--- config.mk ---
export PLATFORM = ihp-sg13g2
export DESIGN_NAME = ascii_hex_parser
export DESIGN_NICKNAME = d
export VERILOG_FILES = /design/src/rtl/ascii_hex_parser_pkg.sv /design/src/rtl/ascii_hex_classify.sv /design/src/rtl/ascii_hex_parser.sv
export SDC_FILE = /design/constraint.sdc
export NUM_CORES = 1
export LEC_CHECK = 0
export ABC_CLOCK_PERIOD_IN_PS = 1700
export BUFFER_PORTS_ARGS = -buffer_cell sg13g2_buf_2
export CAP_MARGIN = 10
export CORE_ASPECT_RATIO = 0.9
export CORE_MARGIN = 20
export CORE_UTILIZATION = 57
export DETAILED_ROUTE_END_ITERATION = 7
export PLACE_DENSITY_LB_ADDON = 0.08
export REMOVE_ABC_BUFFERS = 1
export SLEW_MARGIN = 0
export SYNTH_ARGS = -nofsm -noshare
export SYNTH_HDL_FRONTEND = slang
export SYNTH_SLANG_ARGS = --single-unit
export TNS_END_PERCENT = 50
--- constraint.sdc ---
create_clock -name clk -period 1.7 [get_ports clk]
set_input_delay 0 -clock clk [delete_from_list [all_inputs] [get_ports clk]]
set_output_delay 0 -clock clk [all_outputs]
set_load 0.02 [all_outputs]
--- src/rtl/ascii_hex_parser_pkg.sv ---
// Shared definitions for the ASCII-hex word parser: byte classes, parser states
// and the ASCII constants of the UART receive path.
package ascii_hex_parser_pkg;

  localparam logic [7:0] CHR_0     = 8'h30;
  localparam logic [7:0] CHR_9     = 8'h39;
  localparam logic [7:0] CHR_UP_A  = 8'h41;
  localparam logic [7:0] CHR_UP_F  = 8'h46;
  localparam logic [7:0] CHR_LOW_A = 8'h61;
  localparam logic [7:0] CHR_LOW_F = 8'h66;
  localparam logic [7:0] CHR_UP_X  = 8'h58;
  localparam logic [7:0] CHR_LOW_X = 8'h78;
  localparam logic [7:0] CHR_CR    = 8'h0D;
  localparam logic [7:0] CHR_LF    = 8'h0A;
  localparam logic [7:0] CHR_SPACE = 8'h20;
  localparam logic [7:0] CHR_COMMA = 8'h2C;

  typedef enum logic [1:0] {
    CLS_DIGIT,
    CLS_TERM,
    CLS_X,
    CLS_BAD
  } byte_class_e;

  typedef enum logic [2:0] {
    ST_IDLE,
    ST_ZERO,
    ST_ACC,
    ST_SKIP,
    ST_HOLD
  } parse_state_e;

  function automatic logic is_term(input logic [7:0] b);
    return (b == CHR_CR) || (b == CHR_LF) || (b == CHR_SPACE) || (b == CHR_COMMA);
  endfunction

endpackage

--- src/rtl/ascii_hex_classify.sv ---
// Combinational byte classifier: maps an ASCII byte to DIGIT/TERM/X/BAD and,
// for digits, the 4-bit value.
module ascii_hex_classify
  import ascii_hex_parser_pkg::*;
#(
  parameter bit LOWER_CASE   = 1'b1,
  parameter bit ALLOW_PREFIX = 1'b1
) (
  input  logic [7:0]  in_data,
  output byte_class_e byte_class,
  output logic [3:0]  nibble
);

  always_comb begin
    byte_class = CLS_BAD;
    nibble     = 4'd0;
    if (in_data >= CHR_0 && in_data <= CHR_9) begin
      byte_class = CLS_DIGIT;
      nibble     = in_data[3:0];
    end else if (in_data >= CHR_UP_A && in_data <= CHR_UP_F) begin
      byte_class = CLS_DIGIT;
      nibble     = in_data[3:0] + 4'd9;
    end else if (LOWER_CASE && in_data >= CHR_LOW_A && in_data <= CHR_LOW_F) begin
      byte_class = CLS_DIGIT;
      nibble     = in_data[3:0] + 4'd9;
    end else if (is_term(in_data)) begin
      byte_class = CLS_TERM;
    end else if (ALLOW_PREFIX && (in_data == CHR_UP_X || in_data == CHR_LOW_X)) begin
      byte_class = CLS_X;
    end
  end

endmodule

--- src/rtl/ascii_hex_parser.sv ---
// Streaming ASCII-hex word parser: assembles hex digits into a DATA_W-bit word
// delimited by terminators, flagging overflow and invalid characters.
module ascii_hex_parser
  import ascii_hex_parser_pkg::*;
#(
  parameter int DATA_W       = 32,
  parameter bit LOWER_CASE   = 1'b1,
  parameter bit ALLOW_PREFIX = 1'b1,
  localparam int MAX_DIG     = DATA_W / 4,
  localparam int CNT_W       = $clog2(MAX_DIG + 1)
) (
  input  logic              clk,
  input  logic              rst_n,
  input  logic [7:0]        in_data,
  input  logic              in_valid,
  output logic              in_ready,
  output logic [DATA_W-1:0] out_data,
  output logic [CNT_W-1:0]  out_digits,
  output logic              out_err,
  output logic              out_valid,
  input  logic              out_ready
);

  byte_class_e byte_class;
  logic [3:0]  nibble;

  parse_state_e      state_q, state_d;
  logic [DATA_W-1:0] acc_q, acc_d;
  logic [CNT_W-1:0]  cnt_q, cnt_d;
  logic [DATA_W-1:0] out_data_q, out_data_d;
  logic [CNT_W-1:0]  out_digits_q, out_digits_d;
  logic              out_err_q, out_err_d;
  logic              out_valid_q, out_valid_d;
  logic              accept, emit_ok, emit_err;

  ascii_hex_classify #(
    .LOWER_CASE  (LOWER_CASE),
    .ALLOW_PREFIX(ALLOW_PREFIX)
  ) u_classify (
    .in_data   (in_data),
    .byte_class(byte_class),
    .nibble    (nibble)
  );

  assign in_ready = !out_valid_q;
  assign accept   = in_valid && in_ready;

  always_comb begin
    state_d      = state_q;
    acc_d        = acc_q;
    cnt_d        = cnt_q;
    out_data_d   = out_data_q;
    out_digits_d = out_digits_q;
    out_err_d    = out_err_q;
    out_valid_d  = out_valid_q;
    emit_ok      = 1'b0;
    emit_err     = 1'b0;

    unique case (state_q)
      ST_IDLE: if (accept) begin
        unique case (byte_class)
          CLS_DIGIT: begin
            acc_d   = DATA_W'(nibble);
            cnt_d   = CNT_W'(1);
            state_d = (ALLOW_PREFIX && nibble == 4'd0) ? ST_ZERO : ST_ACC;
          end
          CLS_TERM: state_d = ST_IDLE;
          default:  state_d = ST_SKIP;
        endcase
      end
      ST_ZERO: if (accept) begin
        unique case (byte_class)
          CLS_X: begin
            acc_d   = '0;
            cnt_d   = '0;
            state_d = ST_ACC;
          end
          CLS_DIGIT: begin
            // The leading '0' already counts as one digit.
            if (MAX_DIG >= 2) begin
              acc_d   = DATA_W'(nibble);
              cnt_d   = CNT_W'(2);
              state_d = ST_ACC;
            end else begin
              state_d = ST_SKIP;
            end
          end
          CLS_TERM: emit_ok = 1'b1;
          default:  state_d = ST_SKIP;
        endcase
      end
      ST_ACC: if (accept) begin
        unique case (byte_class)
          CLS_DIGIT: begin
            if (cnt_q < CNT_W'(MAX_DIG)) begin
              acc_d = (acc_q << 4) | DATA_W'(nibble);
              cnt_d = cnt_q + CNT_W'(1);
            end else begin
              state_d = ST_SKIP;
            end
          end
          CLS_TERM: begin
            if (cnt_q != '0) emit_ok = 1'b1;
            else             emit_err = 1'b1;
          end
          default: state_d = ST_SKIP;
        endcase
      end
      ST_SKIP: if (accept && byte_class == CLS_TERM) emit_err = 1'b1;
      ST_HOLD: if (out_valid_q && out_ready) begin
        out_valid_d = 1'b0;
        state_d     = ST_IDLE;
      end
      default: state_d = ST_IDLE;
    endcase

    if (emit_ok || emit_err) begin
      out_data_d   = emit_ok ? acc_q : '0;
      out_digits_d = emit_ok ? cnt_q : '0;
      out_err_d    = emit_err;
      out_valid_d  = 1'b1;
      acc_d        = '0;
      cnt_d        = '0;
      state_d      = ST_HOLD;
    end
  end

  always_ff @(posedge clk or negedge rst_n) begin
    if (!rst_n) begin
      state_q      <= ST_IDLE;
      acc_q        <= '0;
      cnt_q        <= '0;
      out_data_q   <= '0;
      out_digits_q <= '0;
      out_err_q    <= 1'b0;
      out_valid_q  <= 1'b0;
    end else begin
      state_q      <= state_d;
      acc_q        <= acc_d;
      cnt_q        <= cnt_d;
      out_data_q   <= out_data_d;
      out_digits_q <= out_digits_d;
      out_err_q    <= out_err_d;
      out_valid_q  <= out_valid_d;
    end
  end

  assign out_data   = out_data_q;
  assign out_digits = out_digits_q;
  assign out_err    = out_err_q;
  assign out_valid  = out_valid_q;

endmodule

**After elaboration in Yosys (flattened, before gate mapping)**

Index checks and enable logic that the tools add are counted.

- Register bits after elaboration: 77
- Latch bits: 0
- Bits in writable memories: 0
- ROM bits: 0
- Logic and storage cells: 117
- Memories: 0

- Add/subtract/negate cells: 2
- $mul: 0
- Div/mod/pow operators: 0
- $lt $le $gt $ge: 7
- Eq/ne operators: 24
- Shift-type cells: 0
- Multiplexer cells: 53
- Bitwise operators: 1
- Reductions and logical operators: 23

Operators with widths:

| cell | number |
|---|---|
| $mux 32 | 8 |
| $pmux 32 s3 | 1 |
| $pmux 32 s2 | 1 |
| $mux 4 | 11 |
| $or 32x4->32 | 1 |
| $ne 3x3->1 const B | 9 |
| $mux 3 | 6 |
| $eq 8x4->1 const B | 2 |
| $eq 8x6->1 const B | 2 |
| $eq 8x7->1 const B | 2 |
| $ge 8x7->1 const B | 2 |
| $le 8x7->1 const B | 2 |
| $reduce_and 8->1 | 2 |
| $pmux 3 s5 | 1 |
| $mux 1 | 13 |
| $pmux 3 s2 | 2 |
| $pmux 4 s3 | 1 |
| $mux 2 | 5 |
| $ge 8x6->1 const B | 1 |
| $le 8x6->1 const B | 1 |
| $ne 4x4->1 const B | 2 |
| $pmux 4 s2 | 1 |
| $reduce_bool 4->1 | 2 |
| $eq 3x2->1 const B | 2 |
| other kinds (19) | 30 |

**Logic depth before layout (Yosys ltp)**

Gate-level depths: netlist of the first run.

- Depth after elaboration: 15
- Mapped depth: 12
- Gate-level depth less buffers: 7

**Modules after synthesis**

A second synthesis of the first run with hierarchy kept.

- Cell total of the unflattened synthesis: 404
- Area, all modules: 6,667.8 µm²

By module, submodules not included:

| module | instances | cells each | area each (µm²) | seq. area each (µm²) |
|---|---|---|---|---|
| ascii_hex_parser | 1 | 363 | 6,226.9 | 3,772.1 |
| ascii_hex_classify | 1 | 41 | 440.9 | 0.0 |

**Least setup slack after synthesis of the first run**

OpenSTA, ideal clock, no wires.

- Path type: register to register
- Start point: register state_q[0]
- End point: register acc_q[14]
- Setup time: 0.126 ns
- Data arrival time: 1.201 ns
- Data required time: 1.574 ns
- Path slack: 0.373 ns
- Stages on the path, launching flop included: 11
- Path buffers: 4
- Clock period less this slack: 1.327 ns
- Path through: dfrbpq_1 > buf_2 > nor2_1 > nor2_1 > nand4_1 > a221oi_1 > buf_4 > buf_16 > buf_16 > nand3_1 > o21ai_1

- Word-level cells in the longest chain between the ends: 5
- Elaborated cells between the ends (all ways): 18

RTL lines:

| element | line | source |
|---|---|---|
| start: declaration | ascii_hex_parser.sv:27 | `parse_state_e state_q, state_d;` |
| start signal: assignment | ascii_hex_parser.sv:138 | `state_q <= state_d;` |
| $eq 3x2->1 or $eq 3x1->1 (tied branches) | ascii_hex_parser.sv:59 | `unique case (state_q)` |
| $pmux 1 s2 | ascii_hex_parser.sv:59 |  |
| $logic_or 1x1->1 | ascii_hex_parser.sv:117 | `if (emit_ok \|\| emit_err) begin` |
| $ne 4x4->1 (no line) (tied with other cells) | - |  |
| $reduce_and 8->1 (no line) | - |  |
| end signal: assignment | ascii_hex_parser.sv:131 | `acc_q <= '0;` |
| end signal: assignment | ascii_hex_parser.sv:139 | `acc_q <= acc_d;` |
| end: declaration | ascii_hex_parser.sv:28 | `logic [DATA_W-1:0] acc_q, acc_d;` |

Several ways; a longest one is shown, not always the timed one.
A chain may end at the register's enable or synchronous reset.

**Worst setup path after layout of the first run**

- Start point: register state_q[1]
- End point: register acc_q[28]

Same word-level chain as after synthesis.

==> impl_metrics.ini, run 1 <==
[logic_synthesis]
netlist_instances = 383
yosysUniqueCellTypes = 28
netlist_area_sq_um = 6830
synth_top_area_share_pct = 55.2
syn_avg_cell_area_sq_um = 17.8
ys_ff_latch = 77
synth_top_area_cell = dfrbpq_1
yosys_warnings = 1
synthTopCellsByArea = dfrbpq_1 55%, a21o_1 7.1%, nor2b_1 5.7%
ys.flop_type = dfrbpq_1
ys_seq_area_share_pct = 55.2

[sta]
period_minus_slack_ns = 1.58
rsz0062_at_grt = yes
hold_viol_final = 0
drv_fanout = 1
max_freq_mhz = 634
max_slew_margin_pct = 87.3
tightest_slew_ns = 0.318
timing.final.crit_share_pct = 92.8
finClkSkew_ns = 0.00619
slew_violations = 0
setup_viol = 0

[global_route]
overflow = 0
track_usage_pct = 7.33
grt_pass1_vias = 3028
grt_pass1_wl_um = 18400
grt_antenna_before_repair = 0
grt_max_degree = 17

[floorplan]
ioPinCount = 51
fp-row-count = 26
start_util_pct = 60.3
fp.coreArea_sq_um = 11300
taps = 0
die_h_um = 144
dieArea_sq_um = 22300
die_x_um = 155

[critical_path]
slowest_stage = dfrbpq_1
crit_chain = nor2_1 -> nor2_1 -> nand4_1 -> a221oi_1 -> buf_8 -> buf_2 -> buf_2 -> nand3_1 -> o21ai_1
startpoint_type = flip-flop
crit_path_end_kind = flip-flop
crit_required_ns = 1.90
crit_path_max_fanout = 8
critical_path_class = reg2reg
arrival_ns = 1.78
max_stage_delay_ns = 0.27

[clock_network]
clock_path_buffers = 2
cts_tree = built
cts-root-buf = buf_4
cts_max_level = 4
path_clk_slew_ns = 0.03
clock_latency_ns = 0.33
clock_sinks = 77
cts_made_buffers = 17

[placement]
placed_area_sq_um = 7260
place_hpwl_um = 8690
portBuffers = 50
gp_congestion = 0.483

[status]
violations = max-fanout violations
run_status = finished, violations left

[power_and_ir_drop]
power_leakage_nw = 274
total_power_mw = 5.27
vdd_drop_max_mv = 5.24
p_per_area_nw_per_um2 = 684

[flow_run]
drv_cap = 0

[routing]
metal3_length_um = 5200
metal4WireLength_um = 294
drt_wl_total_um = 11400
firstDrtPassIters = 4
drc = 0
wl_per_cell_um = 23.7
ant_nets = 0
dr.first_iter.drc_count = 154
vias_per_cell = 5.96
wl_metal2_um = 5860
vias = 2859

[final_layout]
syn_to_final_growth_pct = 12.8
drive_gt1_share_pct = 16.7
nFillCells = 534
nets = 491
stdcell_area_sq_um = 7700
final_common_cell = dfrbpq_1
n_antenna_cell = 0
final_cell_mix = 77 x dfrbpq_1, 58 x buf_2, 43 x nor2b_1

[worst_hold_path]
hold_path.class = in2reg
worst paths after layout:
kind / start / to / slack (ns) / cells past startpoint
setup / recovery: state_q[1] / acc_q[28] / 0.12 / 9
hold / removal: in_data[4] / out_err / 0.03 / 4
setup reg to reg: state_q[1] / acc_q[28] / 0.12 / 9
hold reg to reg: out_err / out_err / 0.29 / 2
max in group asynchronous: rst_n / cnt_q[3] / 0.92 / 4
min in group asynchronous: rst_n / acc_q[18] / 0.24 / 2
flip-flops by register name, summed over array words and instances, names as in the netlist:
name	flops
acc_q	32
out_data	32
cnt_q	4
out_digits	4
state_q	3
out_err	1
out_valid	1
routing by layer:
metal	part of all wire (%)	global-route usage, %
Metal5	0	0
Metal2	52	17.5
Metal3	46	12.4
Metal4	2.6	0
power breakdown:
part           switching (mW)  total, mW  internal, mW
sequential              0.226       3.26          3.03
combinational           0.489      0.854         0.365
clock                   0.443       1.16         0.713
area by class of cell:
cell class / count / area, sq um / area share, %
Clock buffer: 17 / 392 / 5.09
Clock inverter: 3 / 16.3 / 0.212
Inverter: 36 / 196 / 2.54
Multi-Input combinational cell: 245 / 2430 / 31.6
Sequential cell: 77 / 3770 / 49.0
Timing Repair Buffer: 102 / 896 / 11.6
logic make-up after synthesis:
logic type,share of synthesized area [%]
xor+xnor,0.425
mux,1.33
buf+inv,9.17
simple gates,17.8
flops,55.2
compound gates,16.0
synthesized netlist by cell type (2+ instances only):
library cell / number
a21o_1: 38
a21oi_1: 18
a221oi_1: 2
a22oi_1: 3
and2_1: 3
and3_1: 2
buf_1: 11
buf_16: 2
buf_8: 10
dfrbpq_1: 77
inv_1: 36
mux2_1: 5
nand2_1: 12
nand2b_1: 5
nand3_1: 34
nand4_1: 6
nor2_1: 14
nor2b_1: 43
nor3_1: 11
nor4_1: 2
o21ai_1: 41
xor2_1: 2
per-stage QoR:
step	std cells	hold WS (ns)	setup slack (ns)	utilization (%)	TNS, ns
detailed placement	458	0.213	0.0808	64.1	0
floorplan	358	0.0970	-1.71	-	-62.80
global placement	458	0.213	0.0893	64.1	0
finish	480	0.0274	0.122	68.0	0
global route	480	0.0304	-0.0106	68.0	-0.0106
CTS	480	0.00313	0.103	68.0	0
worst max-delay path: cells and delay by family (launching register included):
family                 cells  cell delay, ns
buffers and inverters      3            0.39
DFF                        1            0.27
AOI/OAI and AO/OA          2            0.28
and+or+nand+nor            4            0.52
repair_timing:
item | in CTS | in global routing
hold endpoints to repair | 3 | 0
resized for setup | 0 | 2
hold buffers | 2 | 0
setup endpoints to repair | 0 | 9
setup buffers | 0 | 0
No activity file was read; power rests on OpenSTA's default activity.
==> inputs of run 2 (changes only) <==
Settings changed: BUFFER_PORTS_ARGS -buffer_cell sg13g2_buf_2 to not set, CORE_UTILIZATION 57 to 62, DONT_BUFFER_PORTS set to 1.
==> impl_metrics.ini, run 2 (synthesized netlist as in run 1, its figures left out) <==
[clock_network]
cts_resized = 0
clock_path_buffers = 2
clock_latency_ns = 0.33
cts_max_level = 4
cts_made_buffers = 17
cts_setup_buffers = 0
clock_sinks = 77
cts-root-buf = buf_4
path_clk_slew_ns = 0.03
cts_tree = built

[sta]
hold_viol_final = 0
drv_fanout = 2
max_slew_margin_pct = 88.6
slew_violations = 0
setup_slack_ns = 0.178
finClkSkew_ns = 0.00372
setup_viol = 0
period_minus_slack_ns = 1.52
timing.final.crit_share_pct = 89.5
tightest_slew_ns = 0.286
max_freq_mhz = 657
rsz0062_at_grt = no

[placement]
pre_cts_slack_ns = 0.186
portBuffers = 0
gp_congestion = 0.479
place_hpwl_um = 7560

[power_and_ir_drop]
seqPwrFrac_pct = 62.3
swShare_pct = 21.5
cellInternalPower_mw = 4.09
p_per_area_nw_per_um2 = 710
power_leakage_nw = 238
clock_power_share_pct = 22.0
vdd_drop_max_mv = 8.88
total_power_mw = 5.21
pwr-share-comb_pct = 15.7
p_sw_mw = 1.12

[routing]
dr.first_iter.drc_count = 156
drc = 0
firstDrtPassIters = 4
wl_per_cell_um = 24.4
metal3_length_um = 4550
wl_metal2_um = 5660
drt_wl_total_um = 10500
metal4WireLength_um = 248
ant_nets = 0
vias_per_cell = 6.28
vias = 2693

[global_route]
grt_antenna_before_repair = 0
grt_pass1_wl_um = 17000
use_metal3_pct = 11.2
overflow = 0
busiest_layer = Metal2
grt.metal4_usage_pct = 0
track_usage_pct = 7.04
grt_pass1_vias = 2739
grt_max_degree = 78
use_metal2_pct = 17.6

[status]
run_status = finished, violations left
violations = max-fanout violations

[critical_path]
critical_path_class = reg2reg
crit_path_end_kind = flip-flop
startpoint_type = flip-flop
crit_path_max_fanout = 7
r2r_setup_slack_ns = 0.18
r2r_end = out_data[28]
arrival_ns = 1.73
crit_required_ns = 1.91
r2r_cells = 8
reg2reg_from = state_q[1]

[floorplan]
start_util_pct = 65.5
die_x_um = 151
taps = 0
fp.coreArea_sq_um = 10400
dieArea_sq_um = 21000
fp-row-count = 25
die_h_um = 140
ioPinCount = 51

[worst_hold_path]
min_path_cells = 4
worstHoldStart = in_data[4]
hold_path.class = in2reg
holdPathEnd = out_err

[final_layout]
final_common_cell = dfrbpq_1
n_antenna_cell = 0
drive_gt1_share_pct = 6.06
syn_to_final_growth_pct = 7.47
nets = 440
final_cell_mix = 77 x dfrbpq_1, 43 x nor2b_1, 41 x o21ai_1

[flow_run]
drv_cap = 0
[run 2: final cells by class]
type                    instances  area [sq um]
flip-flops and latches         77          3770
repair buffers                 51           532
multi-input cells             245          2430
fillers                       471          3090
clock inverters                 3          16.3
clock buffers                  17           392
inverters                      36           196
[run 2: how the worst max path moves through the flow]
| stage | start | to | slack [ns] | depth (start not counted) |
|---|---|---|---|---|
| after global routing | state_q[1] | out_data[28] | 0.04 | 8 |
| after global placement | state_q[1] | out_data[23] | 0.21 | 8 |
| after CTS | state_q[1] | out_data[28] | 0.17 | 8 |
| final | state_q[1] | out_data[28] | 0.18 | 8 |
| after floorplan | out_valid | acc_q[3] | -1.71 | 5 |
| after detailed placement | state_q[1] | out_data[23] | 0.19 | 8 |
[run 2: worst max-delay path: stages (launching register included)]
cell and delay (ns):
dfrbpq_1 0.22, buf_1 0.17, inv_1 0.08, nor2_1 0.14, a21oi_1 0.10, nor3_1 0.17, buf_1 0.21, buf_1 0.18
a21o_1 0.13
[run 2: per-stage QoR]
stage	cells	util (%)	instance area, sq um	setup TNS [ns]	hold WS (ns)
CTS	427	69.8	7280	0	-0.216
detailed placement	397	64.3	6710	0	0.138
global placement	397	64.3	6710	0	0.132
floorplan	358	-	6400	-62.80	0.0970
finish	429	70.3	7340	0	0.0596
global route	429	70.3	7340	0	0.0726
[run 2: power groups by stage]
stage	Sequential [mW]	Clock (mW)	Combinational, mW
after global placement	3.27	0	0.753
final	3.24	1.15	0.816
after global routing	3.29	1.24	0.915
after CTS	3.25	1.18	0.786
after detailed placement	3.27	0	0.770
after floorplan	3.21	0	0.572
[run 2: metal layers]
metal | up-vias | share of wire, %
Metal1 | 1453 | -
Metal2 | 1190 | 54
Metal3 | 50 | 44
Metal4 | 0 | 2.4
Metal5 | - | 0
[run 2: what timing repair did]
item / CTS / global route
hold buffers: 10 / 2
endpoints found under the setup margin: 0 / 0
endpoints found under the hold margin: 86 / 77
==> inputs of run 3 (changes only) <==
Settings changed: CORE_UTILIZATION 62 to 61, SYNTH_HIERARCHICAL set to 1.
==> impl_metrics.ini, run 3 <==
[placement]
place_inst = 419
place_hpwl_um = 7980
portBuffers = 0
gp_congestion = 0.486

[power_and_ir_drop]
swShare_pct = 22.4
cellInternalPower_mw = 3.96
seqPwrFrac_pct = 61.4
p_sw_mw = 1.14
power_leakage_nw = 237
vdd_drop_max_mv = 4.99
pwr-share-comb_pct = 15.8
p_per_area_nw_per_um2 = 699
clock_power_share_pct = 22.8

[clock_network]
clock_path_buffers = 2
cts_resized = 0
clock_latency_ns = 0.33
cts_setup_buffers = 0
cts-root-buf = buf_4
cts_max_level = 4
cts_made_buffers = 17
clock_sinks = 77
path_clk_slew_ns = 0.03
hold_buffers = 8
cts_tree = built

[global_route]
track_usage_pct = 7.46
grt_pass1_wl_um = 17800
grt_max_degree = 78
grt_antenna_before_repair = 0
overflow = 0
grt_pass1_vias = 2924

[logic_synthesis]
netlist_area_sq_um = 6670
yosysUniqueCellTypes = 32
synth_top_area_share_pct = 56.6
ys_ff_latch = 77
synth_common_cells = 119 x o21ai_1, 77 x dfrbpq_1, 45 x nand2_1
netlist_instances = 404
synthTopCellsByArea = dfrbpq_1 57%, o21ai_1 16%, nand2_1 4.9%
ys.flop_type = dfrbpq_1
yosys_warnings = 4
synth_most_common_cell = o21ai_1
synth_top_area_cell = dfrbpq_1
syn_avg_cell_area_sq_um = 16.5
ys_seq_area_share_pct = 56.6

[routing]
wl_per_cell_um = 24.6
top_layer = Metal4
drc = 0
drt_wl_total_um = 11000
ant_nets = 0
firstDrtPassIters = 4
metal3_length_um = 5190
wl_metal2_um = 5700
vias_per_cell = 6.35
dr.first_iter.drc_count = 226
vias = 2850
metal4WireLength_um = 145

[final_layout]
nets = 460
final_cell_mix = 119 x o21ai_1, 77 x dfrbpq_1, 47 x inv_1
stdcell_count = 449
nFillCells = 481
final_common_cell = o21ai_1
syn_to_final_growth_pct = 9.52
drive_gt1_share_pct = 7.13
n_antenna_cell = 0

[floorplan]
die_x_um = 150
fp-row-count = 25
ioPinCount = 51
taps = 0
start_util_pct = 64.2
die_h_um = 139
dieArea_sq_um = 20900
fp.coreArea_sq_um = 10400

[sta]
final.setup.tns_ns = 0
hold_viol_final = 0
drv_fanout = 2
max_slew_margin_pct = 89.8
tightest_slew_ns = 0.257
setup_viol = 0
rsz0062_at_grt = no
timing.final.crit_share_pct = 82.1
slew_violations = 0
finClkSkew_ns = 0.00309
max_freq_mhz = 716
period_minus_slack_ns = 1.40

[critical_path]
arrival_ns = 1.58
startpoint_type = flip-flop
crit_required_ns = 1.89
crit_path_end_kind = flip-flop
crit_path_max_fanout = 8
critical_path_class = reg2reg

[worst_hold_path]
hold_path.class = in2reg

[status]
run_status = finished, violations left
violations = max-fanout violations

[flow_run]
drv_cap = 0
## run 3: cell types whose count changed in the layout (fill, tap and decap cells not counted), moves of 4 or more
| cell | previous run | this run |
|---|---|---|
| o21ai_1 | 41 | 119 |
| a21o_1 | 38 | 5 |
| mux2_1 | 5 | 0 |
| inv_1 | 39 | 47 |
| nand3_1 | 34 | 4 |
| nor2_1 | 14 | 10 |
| nand2_1 | 12 | 45 |
| nor2b_1 | 43 | 6 |
| a21oi_1 | 18 | 9 |
## run 3: path summary, 6_finish.rpt
path	startpoint	endpoint	slack, ns	depth (start not counted)
max	state_q[2]	acc_q[25]	0.30	7
min	in_valid	state_q[0]	0.04	4
max reg2reg	state_q[2]	acc_q[25]	0.30	7
min reg2reg	acc_q[11]	acc_q[11]	0.29	2
max in group asynchronous	rst_n	out_data[24]	1.27	2
min in group asynchronous	rst_n	out_data[5]	0.38	2
## run 3: metrics by stage
step / power [mW] / hold slack, ns / area (sq um) / setup WS, ns / util (%)
finish: 5.10 / 0.0443 / 7300 / 0.304 / 70.3
global route: 5.34 / 0.0524 / 7300 / 0.191 / 70.3
CTS: 5.09 / -0.215 / 7240 / 0.328 / 69.7
detailed placement: 3.92 / 0.140 / 6700 / 0.0231 / 64.5
global placement: 3.89 / 0.127 / 6700 / 0.0991 / 64.5
floorplan: 3.65 / 0.0970 / 6360 / -0.942 / -
## run 3: final cells by class
cell class | count | area [sq um] | share of cell area (%)
Clock buffer | 17 | 392 | 5.37
Clock inverter | 3 | 16.3 | 0.224
Inverter | 44 | 240 | 3.28
Multi-Input combinational cell | 257 | 2350 | 32.2
Sequential cell | 77 | 3770 | 51.7
Timing Repair Buffer | 51 | 530 | 7.25
## run 3: metal layers
metal | vias to the layer above | GRT usage (%)
Metal1 | 1530 | -
Metal5 | - | 0
Metal2 | 1291 | 17.8
Metal3 | 29 | 12.5
Metal4 | 0 | 0
## run 3: logic make-up (layout without fill, tap and decap cells)
group,count (synthesis),count (layout),share of synthesized area [%]
compound gates,137,137,19.1
simple gates,119,119,15.9
flops,77,77,56.6
buf+inv,70,115,8.14
xor+xnor,1,1,0.218
## run 3: worst max-delay path, cell delays in order (launching register included)
cell and delay (ns):
dfrbpq_1 0.27, buf_1 0.17, buf_1 0.15, or2_1 0.17, buf_2 0.16, buf_1 0.19, o21ai_1 0.09, o21ai_1 0.05
## run 3: power by group through the flow
stage	Combinational (mW)	Clock [mW]	Sequential [mW]
after detailed placement	0.760	0	3.16
final	0.807	1.17	3.13
after CTS	0.774	1.18	3.13
after global placement	0.734	0	3.16
after global routing	0.928	1.25	3.16
after floorplan	0.519	0	3.13
